$ cat config.mk
export PLATFORM = ihp-sg13g2
export DESIGN_NAME = aes_round_ctrl_flat
export DESIGN_NICKNAME = d
export VERILOG_FILES = /design/src/rtl/aes_round_ctrl_if.sv /design/src/rtl/aes_round_ctrl.sv /design/src/flat_wrapper.sv
export SDC_FILE = /design/constraint.sdc
export NUM_CORES = 1
export LEC_CHECK = 0
export CAP_MARGIN = 10
export CELL_PAD_IN_SITES_DETAIL_PLACEMENT = 1
export CELL_PAD_IN_SITES_GLOBAL_PLACEMENT = 2
export CORE_MARGIN = 30
export CORE_UTILIZATION = 37
export CTS_BUF_LIST = sg13g2_buf_16
export DETAILED_ROUTE_END_ITERATION = 8
export DONT_BUFFER_PORTS = 1
export PLACE_DENSITY = 0.83
export SLEW_MARGIN = 5
export SYNTH_ARGS = -nofsm -noshare
export SYNTH_HDL_FRONTEND = slang
export SYNTH_SLANG_ARGS = --single-unit
$ cat constraint.sdc
create_clock -name clk -period 1.47 [get_ports clk]
set_input_delay 0.294 -clock clk [delete_from_list [all_inputs] [get_ports clk]]
set_output_delay 0.294 -clock clk [all_outputs]
set_load 0.01 [all_outputs]
$ cat src/rtl/aes_round_ctrl_if.sv
// Handshake and round-control bundle between the AES top level and its round controller.
// The master drives requests; the slave (controller) drives sequencing outputs.
interface aes_round_ctrl_if #(
    parameter int unsigned NR_MAX = 14,
    parameter int unsigned RW     = 4
);
    logic              start;
    logic [1:0]        key_len;
    logic              decrypt;
    logic              key_new;
    logic              busy;
    logic              done;
    logic              key_valid;
    logic [NR_MAX:0]   rk_en;
    logic [RW-1:0]     rk_sel;
    logic [RW-1:0]     round;
    logic              sel_init;
    logic              sel_final;
    logic              state_en;

    modport master (
        output start, key_len, decrypt, key_new,
        input  busy, done, key_valid, rk_en, rk_sel, round, sel_init, sel_final, state_en
    );

    modport slave (
        input  start, key_len, decrypt, key_new,
        output busy, done, key_valid, rk_en, rk_sel, round, sel_init, sel_final, state_en
    );
endinterface

$ cat src/rtl/aes_round_ctrl.sv
// AES-128/192/256 round controller: sequences key expansion into per-round key buffers,
// then steps the datapath through initial AddRoundKey, middle rounds and final round.
module aes_round_ctrl #(
    parameter int unsigned NR_MAX = 14,
    parameter int unsigned RW     = 4
) (
    input logic               clk,
    input logic               reset,
    aes_round_ctrl_if.slave   bus_io
);

    localparam int unsigned NK = NR_MAX + 1;

    typedef enum logic [2:0] {StIdle, StKexp, StInit, StRound, StFinal, StDone} state_e;

    state_e          state_q, state_d;
    logic [RW-1:0]   cnt_q, cnt_d;
    logic            key_valid_q, key_valid_d;
    logic            pending_q, pending_d;
    logic [1:0]      klen_q, klen_d;
    logic            dec_q, dec_d;
    logic [1:0]      elen_q, elen_d;
    logic [RW-1:0]   nr;
    logic [1:0]      start_len;

    // Unsupported or unused encodings fall back to AES-128.
    function automatic logic [1:0] norm_len(input logic [1:0] kl);
        logic [1:0] l;
        l = (kl == 2'b11) ? 2'b00 : kl;
        if (l == 2'b01 && NR_MAX < 12) l = 2'b00;
        if (l == 2'b10 && NR_MAX < 14) l = 2'b00;
        return l;
    endfunction

    always_comb begin
        case (klen_q)
            2'b01:   nr = RW'(12);
            2'b10:   nr = RW'(14);
            default: nr = RW'(10);
        endcase
    end

    assign start_len = norm_len(bus_io.key_len);

    always_comb begin
        state_d     = state_q;
        cnt_d       = cnt_q;
        key_valid_d = key_valid_q;
        pending_d   = pending_q | bus_io.key_new;
        klen_d      = klen_q;
        dec_d       = dec_q;
        elen_d      = elen_q;

        bus_io.busy      = 1'b0;
        bus_io.done      = 1'b0;
        bus_io.rk_en     = '0;
        bus_io.rk_sel    = '0;
        bus_io.round     = '0;
        bus_io.sel_init  = 1'b0;
        bus_io.sel_final = 1'b0;
        bus_io.state_en  = 1'b0;

        case (state_q)
            StIdle: begin
                if (bus_io.start) begin
                    klen_d = start_len;
                    dec_d  = bus_io.decrypt;
                    cnt_d  = '0;
                    if (pending_q || !key_valid_q || (start_len != elen_q)) begin
                        // Buffers are about to be overwritten; a key_new seen now still counts.
                        state_d     = StKexp;
                        key_valid_d = 1'b0;
                        pending_d   = bus_io.key_new;
                    end else begin
                        state_d = StInit;
                    end
                end
            end
            StKexp: begin
                bus_io.busy  = 1'b1;
                bus_io.rk_en = NK'(1) << cnt_q;
                if (cnt_q >= nr) begin
                    key_valid_d = 1'b1;
                    elen_d      = klen_q;
                    cnt_d       = '0;
                    state_d     = StInit;
                end else begin
                    cnt_d = cnt_q + RW'(1);
                end
            end
            StInit: begin
                bus_io.busy     = 1'b1;
                bus_io.sel_init = 1'b1;
                bus_io.state_en = 1'b1;
                bus_io.rk_sel   = dec_q ? nr : '0;
                cnt_d           = RW'(1);
                state_d         = StRound;
            end
            StRound: begin
                bus_io.busy     = 1'b1;
                bus_io.state_en = 1'b1;
                bus_io.round    = cnt_q;
                bus_io.rk_sel   = dec_q ? (nr - cnt_q) : cnt_q;
                if (cnt_q >= nr - RW'(1)) begin
                    state_d = StFinal;
                end else begin
                    cnt_d = cnt_q + RW'(1);
                end
            end
            StFinal: begin
                bus_io.busy      = 1'b1;
                bus_io.sel_final = 1'b1;
                bus_io.state_en  = 1'b1;
                bus_io.round     = nr;
                bus_io.rk_sel    = dec_q ? '0 : nr;
                cnt_d            = '0;
                state_d          = StDone;
            end
            StDone: begin
                bus_io.done = 1'b1;
                state_d     = StIdle;
            end
            default: state_d = StIdle;
        endcase
    end

    assign bus_io.key_valid = key_valid_q;

    always_ff @(posedge clk) begin
        if (reset) begin
            state_q     <= StIdle;
            cnt_q       <= '0;
            key_valid_q <= 1'b0;
            pending_q   <= 1'b0;
            klen_q      <= 2'b00;
            dec_q       <= 1'b0;
            elen_q      <= 2'b00;
        end else begin
            state_q     <= state_d;
            cnt_q       <= cnt_d;
            key_valid_q <= key_valid_d;
            pending_q   <= pending_d;
            klen_q      <= klen_d;
            dec_q       <= dec_d;
            elen_q      <= elen_d;
        end
    end

endmodule

$ cat src/flat_wrapper.sv
// flat-port wrapper written by rule: the top's interface ports become plain ports
module aes_round_ctrl_flat 
#(
    parameter int unsigned NR_MAX = 14,
    parameter int unsigned RW     = 4
)
  (clk, reset, bus_io_start, bus_io_key_len, bus_io_decrypt, bus_io_key_new, bus_io_busy, bus_io_done, bus_io_key_valid, bus_io_rk_en, bus_io_rk_sel, bus_io_round, bus_io_sel_init, bus_io_sel_final, bus_io_state_en);
  aes_round_ctrl_if #(.NR_MAX(NR_MAX), .RW(RW)) bus_io_i ();
  input logic clk;
  input logic reset;
  input wire logic [$bits(bus_io_i.start)-1:0] bus_io_start;
  input wire logic [$bits(bus_io_i.key_len)-1:0] bus_io_key_len;
  input wire logic [$bits(bus_io_i.decrypt)-1:0] bus_io_decrypt;
  input wire logic [$bits(bus_io_i.key_new)-1:0] bus_io_key_new;
  output wire logic [$bits(bus_io_i.busy)-1:0] bus_io_busy;
  output wire logic [$bits(bus_io_i.done)-1:0] bus_io_done;
  output wire logic [$bits(bus_io_i.key_valid)-1:0] bus_io_key_valid;
  output wire logic [$bits(bus_io_i.rk_en)-1:0] bus_io_rk_en;
  output wire logic [$bits(bus_io_i.rk_sel)-1:0] bus_io_rk_sel;
  output wire logic [$bits(bus_io_i.round)-1:0] bus_io_round;
  output wire logic [$bits(bus_io_i.sel_init)-1:0] bus_io_sel_init;
  output wire logic [$bits(bus_io_i.sel_final)-1:0] bus_io_sel_final;
  output wire logic [$bits(bus_io_i.state_en)-1:0] bus_io_state_en;
  assign bus_io_i.start = bus_io_start;
  assign bus_io_i.key_len = bus_io_key_len;
  assign bus_io_i.decrypt = bus_io_decrypt;
  assign bus_io_i.key_new = bus_io_key_new;
  assign bus_io_busy = bus_io_i.busy;
  assign bus_io_done = bus_io_i.done;
  assign bus_io_key_valid = bus_io_i.key_valid;
  assign bus_io_rk_en = bus_io_i.rk_en;
  assign bus_io_rk_sel = bus_io_i.rk_sel;
  assign bus_io_round = bus_io_i.round;
  assign bus_io_sel_init = bus_io_i.sel_init;
  assign bus_io_sel_final = bus_io_i.sel_final;
  assign bus_io_state_en = bus_io_i.state_en;
  aes_round_ctrl #(.NR_MAX(NR_MAX), .RW(RW)) u_core (.clk(clk), .reset(reset), .bus_io(bus_io_i));
endmodule
==> flow_metrics.env <==
export IMPL_status="completed"
export IMPL_start_util_pct=38.7
export IMPL_fin_nets=221
export IMPL_layout_commonest_cell="nor2_1"
export IMPL_wl_metal2_um=3250
export IMPL_hold_class="input pin to flip-flop"
export IMPL_vias=1294
export IMPL_cp_max_fo=8
export IMPL_critical_path_cell_chain="buf_2 > nand3_1 > o21ai_1 > o21ai_1 > xnor2_1 > a21o_1"
export IMPL_postCtsHoldBufs=0
export IMPL_firstDrtPassIters=4
export IMPL_tightest_slew_ns=0.347
export IMPL_portBuffers=0
export IMPL_leakage_nw=192
export IMPL_synth_area_um2=2280
export IMPL_min_period_ns=1.38
export IMPL_cellPowerDensity_nw_per_um2=399
export IMPL_vdd_drop_max_v=0.00337
export IMPL_num_rows=20
export IMPL_fin_worst_skew_ns=0.000711
export IMPL_tap_cells=0
export IMPL_cts_max_path_buffers=2
export IMPL_max_cap_violations=0
export IMPL_slew_headroom_pct=86.1
export IMPL_min_path_cells=1
export IMPL_root_buffer="buf_16"
export IMPL_metal3_length_um=2550
export IMPL_antenna_found_initial=0
export IMPL_rr_worst_depth=7
export IMPL_cpMaxStageDelayCell="dfrbpq_1"
export IMPL_clk_pin_slew_ns=0.02
export IMPL_wl_per_cell_um=27.6
export IMPL_dieArea_um2=19200
export IMPL_ys_ff_latch=14
export IMPL_gp_routability_congestion=0.517
export IMPL_slew_viol_final=0
export IMPL_crit_buf_inv=1
export IMPL_power_switching_mw=0.163
export IMPL_area_growth_pct=12.3
export IMPL_swShare_pct=16.0
export IMPL_dr_wl_metal4_um=45
export IMPL_hold_viol=0
export IMPL_drc_errors=0
export IMPL_synth_warnings=1
export IMPL_grt_max_degree=15
export IMPL_ys_seq_area_share_pct=30.1
export IMPL_h_tree_depth=1
export IMPL_clk_latency_ns=0.12
export IMPL_fin_cells=212
export IMPL_ioPinCount=36
export IMPL_cts_buffers=3
export IMPL_slowest_delay_ns=0.24
export IMPL_path_class="flip-flop to output pin"
export IMPL_die_w_um=138
export IMPL_routed_wl_um=5850
export IMPL_n_antenna_cell=0
export IMPL_clkSinkCount=14
export IMPL_crit_family="compound AO/OA/AOI/OAI gates"
export IMPL_max_freq_mhz=727
export IMPL_seq_power_share_pct=52.6
export IMPL_cp_end_kind="output pin"
export IMPL_required_ns=1.18
export IMPL_drt_iter0_markers=51
export IMPL_arrival_ns=1.08
export IMPL_intPower_mw=0.857
export IMPL_tritoncts="done"
export IMPL_drive_above_1_share_pct=8.96
export IMPL_chipHeight_um=138
export IMPL_critical_path_most_common_cell="o21ai_1"
export IMPL_vias_per_cell=6.10
export IMPL_grt_first_pass_wirelength_um=8860
export IMPL_drv_fanout=0
export IMPL_fin_crit_sh_pct=93.6
export IMPL_final_setup_viol_count=0
export IMPL_combPwrFrac_pct=8.3
export IMPL_cp_depth=6
export IMPL_grt_pass1_vias=1333
export IMPL_gr_total_overflow=0
export IMPL_clkPwrFrac_pct=39.1
export IMPL_dp_cells=205
export IMPL_critPathLaunchType="flip-flop"
export IMPL_yosysUniqueCellTypes=30
export IMPL_coreArea_um2=5880
export IMPL_groute_usage_overall_pct=4.06
export IMPL_timing_hold_ws_ns=0.224
export IMPL_syn_avg_cell_area_um2=12.3
export IMPL_hpwl_um=4920
export IMPL_final_cell_mix="24 x nor2_1, 21 x a21oi_1, 20 x buf_1"
export IMPL_ant_nets=0
export IMPL_syn_inst=185
[path summary, 6_finish.rpt]
kind,from,end,slack (ns)
setup / recovery,u_core.cnt_q[1],bus_io_rk_sel[2],0.09
hold / removal,reset,u_core.klen_q[1],0.22
setup reg to reg,u_core.klen_q[1],u_core.cnt_q[2],0.20
hold reg to reg,u_core.pending_q,u_core.pending_q,0.31
[area by class of cell]
cell class | instances | area (µm²)
multi-input combinational | 150 | 1410
inverter | 8 | 45.4
fill | 466 | 3320
clock buffer | 3 | 136
timing repair buffer | 23 | 178
tie | 14 | 102
sequential | 14 | 689
[Yosys cell counts]
cell type  instances  area [µm²]
xnor2_1            2        29.0
a21oi_2            2        29.0
a22oi_1            4        43.4
nand2b_2           1        14.5
nor2_1            26         189
nand2b_1          10        90.7
nor2b_1           10        90.7
buf_2              2        18.1
or2_1              4        36.3
nand4_1            1        10.9
inv_1              7        38.1
nand3_1            8        72.6
nand2_1           20         145
or2_2              1        10.9
nor3_1            12         109
nor4_2             1        21.8
inv_2              1        7.26
a221oi_1           2        29.0
dfrbpq_1          14         686
xor2_1             1        14.5
a21oi_1           21         191
buf_1              6        43.5
nand3b_1           2        25.4
buf_8              4        94.3
mux2_1             2        36.3
tiehi              1        7.26
a21o_1             2        25.4
or4_1              1        14.5
o21ai_1           13         118
and2_1             4        36.3
[state kept, by name, summed over array words and instances, names as in the netlist]
| signal | count |
|---|---|
| u_core.elen_q | 2 |
| u_core.dec_q | 1 |
| u_core.cnt_q | 4 |
| u_core.klen_q | 2 |
| u_core.state_q | 3 |
| u_core.bus_io.key_valid | 1 |
| u_core.pending_q | 1 |
[stage by stage]
| step | utilization [%] | setup TNS, ns | power (mW) | worst slack, ns | area (µm²) |
|---|---|---|---|---|---|
| after global routing | 43.5 | -0.00301 | 1.05 | -0.00301 | 2560 |
| final | 43.5 | 0 | 1.02 | 0.0944 | 2560 |
| after CTS | 42.5 | 0 | 1.02 | 0.0349 | 2500 |
| after global placement | 40.0 | 0 | 0.617 | 0.177 | 2350 |
| after floorplan | - | 0 | 0.610 | 0.277 | 2370 |
| after detailed placement | 40.0 | 0 | 0.620 | 0.141 | 2350 |
[power groups by stage]
stage	Clock, mW	Sequential (mW)	Combinational [mW]
after floorplan	0	0.536	0.0748
after CTS	0.407	0.535	0.0822
final	0.399	0.536	0.0848
after global routing	0.417	0.537	0.0949
after global placement	0	0.539	0.0779
after detailed placement	0	0.539	0.0805
[cell families after synthesis]
kind of cell | count (synthesis) | synth area share, %
AND/OR/NAND/NOR | 101 | 38.1
AO/OA/AOI/OAI | 44 | 19.1
buffers and inverters | 20 | 8.85
flip-flops | 14 | 30.1
XOR/XNOR | 3 | 1.91
multiplexers | 2 | 1.59
other | 1 | 0.319
[per-layer routing]
metal	track usage (%)	up-vias	share of wire, %
Metal5	0	-	0
Metal4	0	0	0.77
Metal3	6.24	16	44
Metal2	10.5	603	56
Metal1	-	675	-
[what timing repair did]
action                                  in CTS  in global routing
resized for setup                            0                  9
hold endpoints to repair                     0                  0
endpoints found under the setup margin       1                 11
pin swaps                                    1                  2
setup buffers                                1                  3
(Power assumes the default switching activity.)
